## config.mk

```make
export PLATFORM = asap7
export DESIGN_NAME = fifo_sp
export DESIGN_NICKNAME = d
export VERILOG_FILES = /design/src/rtl/fifo_sp_pkg.sv /design/src/rtl/fifo_sp_ser.sv /design/src/rtl/fifo_sp.sv
export SDC_FILE = /design/constraint.sdc
export NUM_CORES = 1
export LEC_CHECK = 0
export ABC_AREA = 1
export ABC_CLOCK_PERIOD_IN_PS = 1010
export BUFFER_PORTS_ARGS = -buffer_cell BUFx2_ASAP7_75t_R
export CORE_ASPECT_RATIO = 0.75
export CORE_MARGIN = 1.2
export CORE_UTILIZATION = 32
export CORNER = TC
export DETAILED_ROUTE_END_ITERATION = 10
export SYNTH_ARGS = -nofsm -noshare
export SYNTH_HDL_FRONTEND = slang
export SYNTH_SLANG_ARGS = --single-unit
export TNS_END_PERCENT = 10
```

## constraint.sdc

```tcl
# times in ps, capacitances in fF
create_clock -name clock -period 1010 [get_ports clock]
set_input_delay 50.5 -clock clock [delete_from_list [all_inputs] [get_ports clock]]
set_output_delay 50.5 -clock clock [all_outputs]
set_load 1 [all_outputs]
```

## src/rtl/fifo_sp_pkg.sv

```systemverilog
// Shared constants and width helpers for the fifo_sp parallel/serial FIFO.
package fifo_sp_pkg;

   localparam logic MODE_SERIAL   = 1'b0;
   localparam logic MODE_PARALLEL = 1'b1;

   function automatic int clog2(input int value);
      int result = 0;
      for (int v = value - 1; v > 0; v = v >> 1) result++;
      return result;
   endfunction

   // Pointers index DEPTH words; the stored-word count needs one more bit.
   function automatic int ptrWidth(input int depth);
      return clog2(depth);
   endfunction

endpackage

```

## src/rtl/fifo_sp_ser.sv

```systemverilog
// Bit counter plus shift register: deserialises a bit stream (STORE=1) or
// produces a one-hot bit index (STORE=0, base word held at zero).
module fifo_sp_ser
   import fifo_sp_pkg::*;
#(
   parameter int WIDTH = 9,
   parameter bit STORE = 1'b1
) (
   input  logic                    clock,
   input  logic                    reset,
   input  logic                    clear,
   input  logic                    step,
   input  logic                    bitIn,
`ifdef FIFO_SP_SCAN_EN
   input  logic                    load,
   input  logic [clog2(WIDTH)-1:0] loadCnt,
   input  logic [WIDTH-1:0]        loadReg,
   output logic [clog2(WIDTH)-1:0] cnt,
   output logic [WIDTH-1:0]        held,
`endif
   output logic [WIDTH-1:0]        word,
   output logic                    done
);

   localparam int BW = clog2(WIDTH);
   localparam logic [BW-1:0] LAST = BW'(WIDTH - 1);

   logic [BW-1:0]    bitCnt;
   logic [BW-1:0]    effCnt;
   logic [WIDTH-1:0] base;
   logic [WIDTH-1:0] effBase;
   logic [WIDTH-1:0] oneHot;

   // A clear (mode change) restarts from bit 0 on the same edge it occurs.
   assign effCnt  = clear ? '0 : bitCnt;
   assign effBase = clear ? '0 : base;
   assign oneHot  = {{(WIDTH-1){1'b0}}, 1'b1} << effCnt;
   assign word    = bitIn ? (effBase | oneHot) : (effBase & ~oneHot);
   assign done    = step && (effCnt == LAST);

`ifdef FIFO_SP_SCAN_EN
   assign cnt  = bitCnt;
   assign held = base;
`endif

   always_ff @(posedge clock) begin
      if (reset)
         bitCnt <= '0;
`ifdef FIFO_SP_SCAN_EN
      else if (load)
         bitCnt <= loadCnt;
`endif
      else if (step)
         bitCnt <= done ? '0 : effCnt + BW'(1);
      else
         bitCnt <= effCnt;
   end

   if (STORE) begin : gStore
      logic [WIDTH-1:0] shiftReg;

      always_ff @(posedge clock) begin
         if (reset)
            shiftReg <= '0;
`ifdef FIFO_SP_SCAN_EN
         else if (load)
            shiftReg <= loadReg;
`endif
         else if (step)
            shiftReg <= done ? '0 : word;
         else if (clear)
            shiftReg <= '0;
      end

      assign base = shiftReg;
   end else begin : gNoStore
      assign base = '0;
`ifdef FIFO_SP_SCAN_EN
      logic unusedLoad;
      assign unusedLoad = ^loadReg;
`endif
   end

endmodule

```

## src/rtl/fifo_sp.sv

```systemverilog
// Parametrised FIFO with per-cycle parallel/serial access mode.
// Define FIFO_SP_SCAN_EN to add a full-state scan chain (scan_en/scan_in/scan_out).
module fifo_sp
   import fifo_sp_pkg::*;
#(
   parameter int WIDTH = 9,
   parameter int DEPTH = 16
) (
   input  logic                     clock,
   input  logic                     reset,
   input  logic                     pin,
   input  logic                     sin,
   input  logic [WIDTH-1:0]         din,
   input  logic                     wr_en,
   input  logic                     rd_en,
`ifdef FIFO_SP_SCAN_EN
   input  logic                     scan_en,
   input  logic                     scan_in,
   output logic                     scan_out,
`endif
   output logic [WIDTH-1:0]         dout,
   output logic                     pout,
   output logic                     full,
   output logic                     empty,
   output logic [ptrWidth(DEPTH):0] count,
   output logic                     overflow,
   output logic                     underflow
);

   localparam int PW = ptrWidth(DEPTH);
   localparam int CW = PW + 1;
   localparam logic [CW-1:0] DEPTH_C = CW'(DEPTH);

   logic [WIDTH-1:0] mem [DEPTH];
   logic [PW-1:0]    wrPtr;
   logic [PW-1:0]    rdPtr;
   logic             pinQ;

   logic             modeChange;
   logic             wrStep;
   logic             rdStep;
   logic             wrDone;
   logic             rdDone;
   logic [WIDTH-1:0] wrWord;
   logic [WIDTH-1:0] rdMask;
   logic [WIDTH-1:0] rdWord;
   logic [WIDTH-1:0] pushData;
   logic             pushReq;
   logic             popReq;
   logic             pushOk;
   logic             popOk;
   logic [CW-1:0]    nextCount;

   assign modeChange = (pin != pinQ);
   assign wrStep     = (pin == MODE_SERIAL) && wr_en;
   assign rdStep     = (pin == MODE_SERIAL) && rd_en && !empty;
   assign rdWord     = mem[rdPtr];
   assign pushReq    = (pin == MODE_PARALLEL) ? wr_en : wrDone;
   assign popReq     = (pin == MODE_PARALLEL) ? rd_en : rdDone;
   assign pushData   = (pin == MODE_PARALLEL) ? din : wrWord;
   // A pop frees the slot a same-edge push needs; an empty FIFO never reads through.
   assign popOk      = popReq && !empty;
   assign pushOk     = pushReq && (!full || popOk);
   assign nextCount  = count + CW'(pushOk) - CW'(popOk);

`ifdef FIFO_SP_SCAN_EN
   localparam int BW     = clog2(WIDTH);
   localparam int O_RD   = PW;
   localparam int O_CNT  = 2 * PW;
   localparam int O_WB   = O_CNT + CW;
   localparam int O_RB   = O_WB + BW;
   localparam int O_DS   = O_RB + BW;
   localparam int O_MEM  = O_DS + WIDTH;
   localparam int O_DOUT = O_MEM + DEPTH * WIDTH;
   localparam int O_POUT = O_DOUT + WIDTH;
   localparam int N      = O_POUT + 1;

   logic [BW-1:0]          wbit;
   logic [BW-1:0]          rbit;
   logic [WIDTH-1:0]       deser;
   logic [WIDTH-1:0]       unusedRdHeld;
   logic [DEPTH*WIDTH-1:0] memFlat;
   logic [N-1:0]           chainCur;
   logic [N-1:0]           chainNext;

   always_comb begin
      memFlat = '0;
      for (int i = 0; i < DEPTH; i++) memFlat[i*WIDTH +: WIDTH] = mem[i];
   end

   // Bit 0 sits next to scan_in, so each field shifts LSB first toward scan_out.
   assign chainCur  = {pout, dout, memFlat, deser, rbit, wbit, count, rdPtr, wrPtr};
   assign chainNext = {chainCur[N-2:0], scan_in};
   assign scan_out  = chainCur[N-1];
`endif

   fifo_sp_ser #(.WIDTH(WIDTH), .STORE(1'b1)) wrSer (
      .clock   (clock),
      .reset   (reset),
      .clear   (modeChange),
      .step    (wrStep),
      .bitIn   (sin),
`ifdef FIFO_SP_SCAN_EN
      .load    (scan_en),
      .loadCnt (chainNext[O_WB +: BW]),
      .loadReg (chainNext[O_DS +: WIDTH]),
      .cnt     (wbit),
      .held    (deser),
`endif
      .word    (wrWord),
      .done    (wrDone)
   );

   fifo_sp_ser #(.WIDTH(WIDTH), .STORE(1'b0)) rdSer (
      .clock   (clock),
      .reset   (reset),
      .clear   (modeChange),
      .step    (rdStep),
      .bitIn   (1'b1),
`ifdef FIFO_SP_SCAN_EN
      .load    (scan_en),
      .loadCnt (chainNext[O_RB +: BW]),
      .loadReg ('0),
      .cnt     (rbit),
      .held    (unusedRdHeld),
`endif
      .word    (rdMask),
      .done    (rdDone)
   );

   always_ff @(posedge clock) begin
`ifdef FIFO_SP_SCAN_EN
      if (!reset && scan_en) begin
         for (int i = 0; i < DEPTH; i++) mem[i] <= chainNext[O_MEM + i*WIDTH +: WIDTH];
      end else
`endif
      if (!reset && pushOk)
         mem[wrPtr] <= pushData;
   end

   always_ff @(posedge clock) begin
      if (reset) begin
         wrPtr     <= '0;
         rdPtr     <= '0;
         count     <= '0;
         full      <= 1'b0;
         empty     <= 1'b1;
         dout      <= '0;
         pout      <= 1'b0;
         overflow  <= 1'b0;
         underflow <= 1'b0;
         pinQ      <= pin;
      end
`ifdef FIFO_SP_SCAN_EN
      else if (scan_en) begin
         wrPtr     <= chainNext[0 +: PW];
         rdPtr     <= chainNext[O_RD +: PW];
         count     <= chainNext[O_CNT +: CW];
         full      <= (chainNext[O_CNT +: CW] == DEPTH_C);
         empty     <= (chainNext[O_CNT +: CW] == '0);
         dout      <= chainNext[O_DOUT +: WIDTH];
         pout      <= chainNext[O_POUT];
         overflow  <= 1'b0;
         underflow <= 1'b0;
      end
`endif
      else begin
         pinQ      <= pin;
         if (pushOk) wrPtr <= wrPtr + PW'(1);
         if (popOk)  rdPtr <= rdPtr + PW'(1);
         count     <= nextCount;
         full      <= (nextCount == DEPTH_C);
         empty     <= (nextCount == '0);
         overflow  <= pushReq && !pushOk;
         underflow <= rd_en && empty;
         if ((pin == MODE_PARALLEL) && popOk) dout <= rdWord;
         if (rdStep) pout <= |(rdWord & rdMask);
      end
   end

endmodule
```

# --- Word-level counts from Yosys, hierarchy flattened ---
# Memory sizes are Yosys's and may differ from the RTL's. A register that Yosys moved wholly into a read port is not among the register bits.
# Index checks and enable logic that the tools add are counted.
word_totals:
  memories: 1
  inputBits: 15
  out_inout_bits: 19
  ff_bits: 45
  ram_bits: 144
  wordCells: 66
op_classes:
  mux: 17
  n_shift: 2
  reduce_logical: 18
  bitwise_logic: 5
  n_eq_ne: 4
  add_sub_neg: 6
memory_table:
  columns: ["name", "words", "width", "read_ports", "rd_ports_with_merged_regs", "wr", "line_no", "rtl"]
  rows:
  - ["mem", 16, 9, 1, 1, 1, "fifo_sp.sv:34", "logic [WIDTH-1:0] mem [DEPTH];"]
ops:
  columns: ["operator", "n"]
  rows:
  - ["9-bit two-way mux", 5]
  - ["4-bit two-way mux", 8]
  - ["9-bit bitwise AND", 2]
  - ["1-bit by 4-bit left shift with 9-bit output, first input constant", 2]
  - ["4-bit by 1-bit adder with 4-bit output, second input constant", 4]
  - ["1-bit logical AND", 11]
  - ["9-bit inverter", 1]
  - ["9-bit OR", 1]
  - ["9-bit OR reduction", 1]
  - ["4-bit equality test, second input constant", 2]
  - ["5-bit by 1-bit adder with 5-bit output", 1]
  - ["5-bit equality test, second input constant", 1]
  - ["5-bit zero test", 1]
  - ["5-bit by 1-bit subtractor with 5-bit output", 1]
  - ["1-bit zero test", 4]
  - ["1-bit two-way mux", 4]
  - ["1-bit logical OR", 1]
  - ["1-bit inequality test", 1]
  - ["1-bit inverter", 1]

# --- Longest topological paths before layout ---
# Gate-level depths: netlist of the first run.
logic_depth:
  ltp_word: 11
  depth_mapped: 16
  mapped_depth_nobuf: 15

# --- Hierarchy ---
# From an unflattened synthesis of the first run, not the netlist that was laid out.
hier_totals:
  hier_cells: 1315
  area_unflattened_um2: 161.474
by_module_without_submodules:
  columns: ["mod", "seq_area_each_um2", "instances", "cells_per_inst", "area_per_inst_um2"]
  rows:
  - ["fifo_sp", 51.322, 1, 1143, 140.770]
  - ["fifo_sp_ser (wrSer)", 3.791, 1, 124, 15.076]
  - ["fifo_sp_ser (rdSer)", 1.166, 1, 48, 5.628]

# --- Worst setup path before layout of the first run ---
# No wires, ideal clock.
synth_path:
  path_kind: "input-to-reg"
  startpoint: "input port pin"
  endpoint: "register full"
  setup_ps: 20.5
  t_arrival_ps: 439.6
  path_stages: 14
  required_time_ps: 989.5
  slack_ps: 549.8
  path_buffers: 1
  path_cell_list: "BUFx6f -> XNOR2x2 -> AOI21x1 -> NOR2x1 -> AOI21x1 -> NOR2x2 -> OAI21x1 -> FAx1 -> OR4x1 -> NAND2x1 -> XOR2x2 -> NOR2x1 -> INVx1 -> NOR2x1"
synth_between:
  elab_chain_cells: 11
  elab_cells_between_ends: 19
  cone_classes: "add/sub: 2; eq/ne: 4; mux: 4; bitwise: 1; reduce/logical: 8"
synth_rtl:
  columns: ["item", "line_no", "rtl"]
  rows:
  - ["start, declared", "fifo_sp.sv:11", "input logic pin,"]
  - ["1-bit inequality test or 1-bit inverter (tied branches)", "fifo_sp.sv:54, fifo_sp.sv:55, fifo_sp.sv:56", null]
  - ["4-bit two-way mux or 1-bit logical AND (tied branches)", "fifo_sp_ser.sv:35, fifo_sp.sv:56", null]
  - ["4-bit equality test or 1-bit logical AND (tied branches)", "fifo_sp_ser.sv:39, fifo_sp.sv:56", null]
  - ["1-bit logical AND", "fifo_sp_ser.sv:39", "assign done = step && (effCnt == LAST);"]
  - ["1-bit two-way mux", "fifo_sp.sv:59", "assign popReq = (pin == MODE_PARALLEL) ? rd_en : rdDone;"]
  - ["1-bit logical AND", "fifo_sp.sv:62", "assign popOk = popReq && !empty;"]
  - ["1-bit logical OR", "fifo_sp.sv:63", "assign pushOk = pushReq && (!full || popOk);"]
  - ["1-bit logical AND", "fifo_sp.sv:63", null]
  - ["5-bit by 1-bit adder with 5-bit output", "fifo_sp.sv:64", "assign nextCount = count + CW'(pushOk) - CW'(popOk);"]
  - ["5-bit by 1-bit subtractor with 5-bit output (*)", "fifo_sp.sv:64", null]
  - ["5-bit equality test (*)", "fifo_sp.sv:172", "full <= (nextCount == DEPTH_C);"]
  - ["end signal, assigned", "fifo_sp.sv:172", null]
  - ["end, declared", "fifo_sp.sv:23", "output logic full,"]
# Mark *: on every way between the ends. The rest lies on a longest branch, timed or not.
# A chain may end at the register's enable or synchronous reset.

==> results of run 1 <==
## critical path: stages, from the launching register on
cell	delay [ps]
DFFHQNx2	102
INVx2	115
BUFx3	72
AO21x1	30
OA21x2	24
NAND2x1	16
NAND2x1	17
AOI21x1	17
NOR3x1	17
AOI21x1	15
OAI21x1	12
AOI21x1	13
## metal layers
metal,wire length (um),part of all wire,vias to the layer above,GRT usage
M3,1250,0.44,366,0.110
M6,0,0,0,0
M4,193,0.067,62,0.0152
M1,-,-,3610,-
M2,1380,0.48,5085,0.173
M5,49,0.017,0,0.0135
M7,0,0,-,0
## flip-flops by register name, indices dropped and copies added, names as in the netlist, 4 cells and up, named ones only
name,count
count,5
dout,9
mem,144
rdPtr,4
rdSer.bitCnt,4
wrPtr,4
wrSer.base,9
wrSer.bitCnt,4
## cell families (layout without fill, tap and decap cells)
logic type      Yosys count  count (layout)  share of synthesized area
compound gates          399             399                      0.282
xor+xnor                  7               7                    0.00787
fa+ha+maj                 1               1                    0.00143
buf+inv                 159             146                     0.0951
flops                   193             193                      0.394
simple gates            345             345                      0.219
## power by group through the flow
stage	combinational, W	clock (W)	sequential, W
finish	0.000115	0.000246	0.000276
global route	0.000121	0.000254	0.000277
CTS	0.000115	0.000247	0.000277
detailed placement	0.000115	0	0.000283
global placement	0.000114	0	0.000283
floorplan	0.000102	0	0.000280
## path summary, 6_finish.rpt
path,end,slack [ps]
max,pout,504
min,pinQ,5
max reg2reg,pout,504
min reg2reg,mem[12][4],52
## final cells by class
class,instances,area [sq um],share of cell area
inverter,75,3.37,0.0228
clock inverter,12,2.33,0.0158
clock buffer,20,6.30,0.0426
timing repair buffer,39,2.90,0.0196
tap,134,3.91,0.0264
multi-input combinational,752,72.8,0.492
sequential,193,56.3,0.381
## cells in the final DEF (no fill, tap or decap), drive strengths merged, types with 4 or more instances in the layout
| master | instances |
|---|---|
| AOI21 | 72 |
| AND3 | 41 |
| XOR2 | 6 |
| NOR2 | 159 |
| OAI21 | 57 |
| NAND2 | 91 |
| BUF | 59 |
| DFFHQN | 193 |
| AND2 | 24 |
| INV | 82 |
| AOI211 | 5 |
| OA21 | 21 |
| OR3 | 19 |
| OA211 | 5 |
| NOR3 | 4 |
| AO32 | 4 |
| CKINVDC | 5 |
| AO21 | 230 |
## through the flow
stage / power [W] / setup WS (ps)
after floorplan: 0.000382 / 550
after global placement: 0.000398 / 480
after detailed placement: 0.000398 / 473
after CTS: 0.000639 / 508
after global routing: 0.000652 / 484
final: 0.000636 / 504
==> summary.txt, run 1 <==
Switching Fraction: 0.291
Ys flop type: DFFHQNx1
Number of buffers created by CTS: 17
Drt drc: 0
Cts repair resizes: 0
Sw power: 0.000185 W
Post-route cell area: 148 sq um
Top-area cell type share of the netlist area: 0.394
Placed cell areas: 139 sq um
Initial Util: 0.325
Final Max Tran Viols: 0
Routed vias/inst: 7.45
Row count: 67
Final core occ: 0.337
Area growth syn-to-layout: 3.68%
Sequential-to-total area share from yosys stat: 0.394
Setup Skew: 8.38 ps
Total setup buffers inserted after CTS: 0
Reg power frac: 0.434
WL per Instance: 2.35 um
Largest net degree at the start of global routing: 57
CTS Hold Bufs: 2
ANT cells: 0
Cells on Worst Hold Path: 2
Hold Path Class: in2reg
Clock sink count: 193
Area of the mapped netlist: 143 sq um
Synth warn: 1
Clock share of power: 0.386
Most frequent cell after synthesis: AO21x1
HP Start: pin
Pwr dens: 4300 nW/um^2
Post-Syn Instances: 1104
Static Leak: 137 nW
IO Port Bufs: 33
Worst-skew pair later-pin latency: 84 ps
Max_cap viols: 0
Comb pwr share: 0.180
Tot GR Track Use: 0.0635
WP data required: 1081 ps
CP Max Fanout: 56
Yosys cell types: 34
Fin Setup TNS: 0 ps
Final hold violations: 0
Final Critical Period: 506 ps
H-tree depth: 4
Post-DRT Antenna Nets: 0
Cells after DPL: 1191
Largest cells by area after synthesis: DFFHQNx1 (39%), AO21x1 (13%), NOR2x1 (9.6%)
Least-Margin Pin Slew: 272 ps
First-pass GRT wire length: 4430 um
CORE AREA: 440 sq um
Critical path type: reg2reg
Post-Syn Nets: 1120
Placer congestion estimate: 0.550
Slew HR: 0.151
Fmax: 1.98 GHz
Max clock buf depth: 2
# fillers: 1906
Die H: 20.7 um
Critical path startpoint category: flip-flop
Final setup viols: 0
CP endpoint kind: flip-flop
TritonCTS clock tree: built
Ys async rst share: 0
Fin crit share: 0.501
Flops & latches, synth: 193
Vias in the first global route: 8016
Worst vdd ir: 0.00189 V
# IOs: 34
Reg2Reg Depth: 11
Pre-Repair DR Iteration Count: 3
Total number of vias: 9123
Crit path DAT: 578 ps
Starting DRT DRC Count: 174
Post-synth top area cell: DFFHQNx1
Final WL: 2880 um
Internal power: 0.000451 W
Synth cell count leaders: AO21x1 (220), DFFHQNx1 (193), NOR2x1 (156)
Grt ovf: 0
Clock transition at path regs: 16 ps
Hpwl dp: 1870 um
Hold Slack: 4.64 ps
Layout Cells excl Fill: 1225
Root buf cell: BUFx8
Fraction of layout cells with a size suffix above 1: 0.140
Die width: 26.8 um
Status: completed
RSZ-0062 raised after global routing: no
Total Die Area: 554 sq um
Avg Inst Size Synth: 0.129 sq um
Final nets: 1094
Note: power is estimated with default switching activity, not from simulation.
==> run 2, diff against run 1 <==
ABC_CLOCK_PERIOD_IN_PS = 490   (was 1010)
clock period = 490 ps   (was 1010 ps; I/O delays follow)
==> summary.txt, run 2 (same netlist as run 1, synthesis figures left out) <==
Crit path DAT: 520 ps
Routed vias/inst: 7.41
Biggest register: mem
Critical path startpoint category: flip-flop
Critical path type: reg2reg
ANT cells: 0
Vias in the first global route: 8044
CP Max Fanout: 14
Area growth syn-to-layout: 4.80%
Pwr dens: 8710 nW/um^2
Fin crit share: 0.930
Max clock buf depth: 2
RSZ-0062 raised after global routing: no
Final WL: 2890 um
Root buf cell: BUFx8
Worst-skew pair later-pin latency: 83 ps
Fraction of layout cells with a size suffix above 1: 0.163
Row count: 67
Commonest non-fill, non-tap cell in the layout: AO21x1
Number of buffers created by CTS: 17
Pre-Repair DR Iteration Count: 3
Tot GR Track Use: 0.0637
Total number of vias: 9293
# IOs: 34
First-pass GRT wire length: 4410 um
Slew HR: 0.311
Final Critical Period: 455 ps
WL per Instance: 2.30 um
Max_cap viols: 0
CP endpoint kind: flip-flop
Max reg flops: 144
Post-DRT Antenna Nets: 0
Static Leak: 141 nW
WP data required: 555 ps
TritonCTS clock tree: built
Final setup viols: 0
Commonest non-fill, non-tap cells in the layout: AO21x1 (220), DFFHQNx1 (192), NOR2x1 (156), NAND2x1 (86), AOI21x1 (72)
Final nets: 1123
Starting DRT DRC Count: 186
Setup Skew: 8.82 ps
Final Max Tran Viols: 0
Footprint of the multi-input gates: 72.8 sq um
Drt drc: 0
Clock transition at path regs: 14 ps
Status: completed
Initial Util: 0.325
M4 Routed Length: 199 um
CP Cell Sequence: XNOR2x2, BUFx3, AOI21x1, NOR2x1, OAI21x1, NOR3x1, OAI21x1, FAx1, OR4x1, NAND2x1, XOR2x2, NOR2x1, INVx1, NOR2x1
Top Metal Used: M5
# fillers: 2001
Hold Path Class: in2reg
Critical Path Max Stage Delay: 57 ps
M2 Wirelength: 1380 um
Fin Setup TNS: 0 ps
Total Die Area: 554 sq um
Worst vdd ir: 0.00346 V
Grt ovf: 0
Die H: 20.7 um
Fmax: 2.20 GHz
IO Port Bufs: 33
CORE AREA: 440 sq um
Die width: 26.8 um
Most used cell, CP: NOR2x1
Final hold violations: 0
Final Power: 0.00130 W
Hpwl dp: 1880 um
Worst path slowest cell: DFFHQNx1
Cts repair resizes: 0
Clock sink count: 193
Largest net degree at the start of global routing: 71
Least-Margin Pin Slew: 221 ps
FF+latch area: 56.3 sq um
Routed wire length on M3: 1250 um
H-tree depth: 4
Placer congestion estimate: 0.541
-- run 2: cell types whose count changed in the layout (fill, tap and decap cells not counted) --
cell,delta
BUFx10,+3
BUFx6f,+1
CKINVDCx8,-1
INVx5,+5
INVx6,-2
CKINVDCx6p67,-2
BUFx4f,+1
BUFx24,-1
CKINVDCx5p33,-1
BUFx2,+7
INVx3,-4
BUFx3,+23
-- run 2: path summary, 6_finish.rpt --
path	slack, ps	to	from	cells after the start
max	35	full	pinQ	14
min	10	dout[3]	reset	2
max reg2reg	35	full	pinQ	14
min reg2reg	51	mem[8][8]	mem[8][8]	1
-- run 2: final cells by class --
| cell class | instances | share of cell area |
|---|---|---|
| clock buffer | 25 | 0.0442 |
| tap | 134 | 0.0261 |
| clock inverter | 7 | 0.00653 |
| inverter | 75 | 0.0225 |
| sequential | 193 | 0.376 |
| multi-input combinational | 752 | 0.487 |
| timing repair buffer | 68 | 0.0371 |
-- run 2: critical path: cells and delay by family, from the launching register on --
family,cells,cell delay (ps)
AOI/OAI and AO/OA,3,76
xor gates and xnor gates,2,81
adders and majority gates,1,39
buffers and inverters,2,52
DFF,1,57
and+or+nand+nor,6,133
-- run 2: timing repair --
item / CTS / global route
hold buffers: 5 / 1
setup buffers: 0 / 0
endpoints found under the hold margin: 2 / 1
-- run 2: where the power goes --
part | internal, W | switching [W] | total [W]
clock | 0.000291 | 0.000199 | 0.000490
combinational | 0.000107 | 0.000138 | 0.000245
sequential | 0.000536 | 0.0000309 | 0.000567
total | 0.000934 | 0.000368 | 0.00130
-- run 2: stage by stage --
stage | setup WS, ps | hold WS, ps | util | cells | cell area, sq um
after CTS | 35.8 | 0.353 | 0.340 | 1253 | 149
after floorplan | 41.9 | 13.9 | - | 1104 | 143
after detailed placement | 34.8 | 50.1 | 0.322 | 1216 | 142
final | 34.5 | 9.91 | 0.340 | 1254 | 150
after global routing | 16.9 | 9.62 | 0.340 | 1254 | 150
after global placement | 40.6 | 49.1 | 0.322 | 1216 | 142
-- run 2: per-layer routing --
metal	track usage	vias up
M4	0.0146	54
M2	0.172	5176
M1	-	3668
M6	0	0
M7	0	-
M5	0.0161	0
M3	0.110	395
==> run 3, diff against run 2 <==
CELL_PAD_IN_SITES_DETAIL_PLACEMENT = 1   (was default)
CELL_PAD_IN_SITES_GLOBAL_PLACEMENT = 1   (was default)
PLACE_DENSITY_LB_ADDON = 0.1   (was default)
==> summary.txt, run 3 (same netlist as run 1, synthesis figures left out) <==
Slew HR: -0.0799
Least-Margin Pin Slew: 346 ps
Critical Path Max Stage Delay: 58 ps
WL per Instance: 2.68 um
Placer congestion estimate: 0.555
Worst-skew pair later-pin latency: 82 ps
Critical path depth: 15
RR Startpoint: pinQ
Area growth syn-to-layout: 6.86%
Status: finished with violations
Static Leak: 146 nW
Grt ovf: 0
Fmax: 2.18 GHz
CP Max Fanout: 6
Largest net degree at the start of global routing: 71
FF+latch area: 56.3 sq um
Clock sink count: 193
Footprint of the multi-input gates: 72.8 sq um
FF-to-FF setup slack: 31 ps
Max clock buf depth: 2
Tot GR Track Use: 0.0755
Worst path slowest cell: DFFHQNx1
Critical path startpoint category: flip-flop
Critical path type: reg2reg
Post-DRT Antenna Nets: 0
Clock transition at path regs: 16 ps
Commonest non-fill, non-tap cells in the layout: AO21x1 (220), DFFHQNx1 (191), NOR2x1 (156), NAND2x1 (86), AOI21x1 (72)
Final Max Tran Viols: 31
Die width: 26.8 um
CORE AREA: 440 sq um
RSZ-0062 raised after global routing: no
Post-route cell area: 152 sq um
Starting DRT DRC Count: 146
Number of buffers created by CTS: 17
M4 Routed Length: 118 um
Vias in the first global route: 8560
Violated checks: max-slew violations
TritonCTS clock tree: built
Pre-Repair DR Iteration Count: 3
Reg2Reg Depth: 15
IO Port Bufs: 33
Worst vdd ir: 0.00322 V
Placed cell areas: 143 sq um
Biggest register: mem
Total setup buffers inserted after CTS: 0
Total Die Area: 554 sq um
WP data required: 556 ps
Crit path launch: pinQ
Setup Skew: 7.00 ps
Crit path DAT: 524 ps
Hpwl dp: 2270 um
First-pass GRT wire length: 5060 um
Final hold violations: 0
Fraction of layout cells with a size suffix above 1: 0.172
Final nets: 1134
Routed vias/inst: 7.30
Critical path's top delay family: simple AND/OR/NAND/NOR gates
Total number of vias: 9229
Buf/Inv on CP: 3
Drt drc: 0
Max reg flops: 144
Die H: 20.7 um
# fillers: 2441
Crit path to: full
Final Critical Period: 459 ps
ANT cells: 0
CP Cell Sequence: XNOR2x2, NOR2x1, INVx1, NAND2x1, OAI21x1, NOR3x1, OAI21x1, FAx1, INVx1, OR4x1, NAND2x1, XOR2x2, NOR2x1, INVx1, NOR2x1
M2 Wirelength: 1790 um
Pwr dens: 9250 nW/um^2
Reg2reg end: full
Routed wire length on M3: 1440 um
Fin Setup TNS: 0 ps
# IOs: 34
H-tree depth: 4
Final WL: 3390 um
Initial Util: 0.325
Cells on Worst Hold Path: 4
CP endpoint kind: flip-flop
Final Power: 0.00141 W
Row count: 67
Fin crit share: 0.936
Root buf cell: BUFx8
Hold Path Class: in2reg
Max_cap viols: 0
Final setup viols: 0
Commonest non-fill, non-tap cell in the layout: AO21x1
## run 3: cell count changes in the layout (fill, tap and decap cells not counted), moves of 2 or more
cell	change
BUFx6f	+2
BUFx3	+10
BUFx24	+5
INVx5	-4
BUFx2	-3
## run 3: how the worst min path moves through the flow
stage | startpoint | to | slack (ps)
3_5_place_dp | pin | pinQ | 41
6_report | pin | pinQ | 7
5_1_grt | pin | pinQ | 4
2_1_floorplan | pin | pinQ | 14
4_1_cts | pin | pinQ | 6
3_3_place_gp | pin | pinQ | 40
## run 3: timing repair
action                                 4_1_cts  5_1_grt
hold buffers                                 6        0
endpoints found under the hold margin        2        0
gates resized for setup                      0        0
## run 3: layer usage
metal  global-route usage  vias to the layer above  part of all wire
M1                      -                     3691                 -
M5                 0.0136                        0             0.015
M4                 0.0194                       52             0.035
M2                  0.210                     5264              0.53
M7                      0                        -                 0
M6                      0                        0                 0
M3                  0.128                      222              0.42
## run 3: report_power, final
part / internal [W] / total [W] / switching [W]
clock: 0.000382 / 0.000591 / 0.000209
sequential: 0.000536 / 0.000568 / 0.0000317
combinational: 0.000109 / 0.000252 / 0.000143
## run 3: through the flow
stage	hold WS (ps)	setup slack, ps	cells	utilization
final	7.26	31.3	1265	0.347
after global routing	4.10	3.40	1265	0.347
after CTS	6.07	34.6	1265	0.347
after detailed placement	40.7	33.6	1227	0.324
after global placement	40.4	38.6	1227	0.324
after floorplan	13.9	41.9	1104	-
## run 3: cell type report
class                           instances  area share
Clock buffer                           26      0.0555
Clock inverter                          6     0.00708
Inverter                               75      0.0221
Multi-Input combinational cell        752       0.478
Sequential cell                       193       0.369
Tap cell                              134      0.0256
Timing Repair Buffer                   79      0.0427
## run 3: worst min-delay path, delay by kind of cell
| family | cells | cell delay [ps] |
|---|---|---|
| buffers and inverters | 4 | 77 |
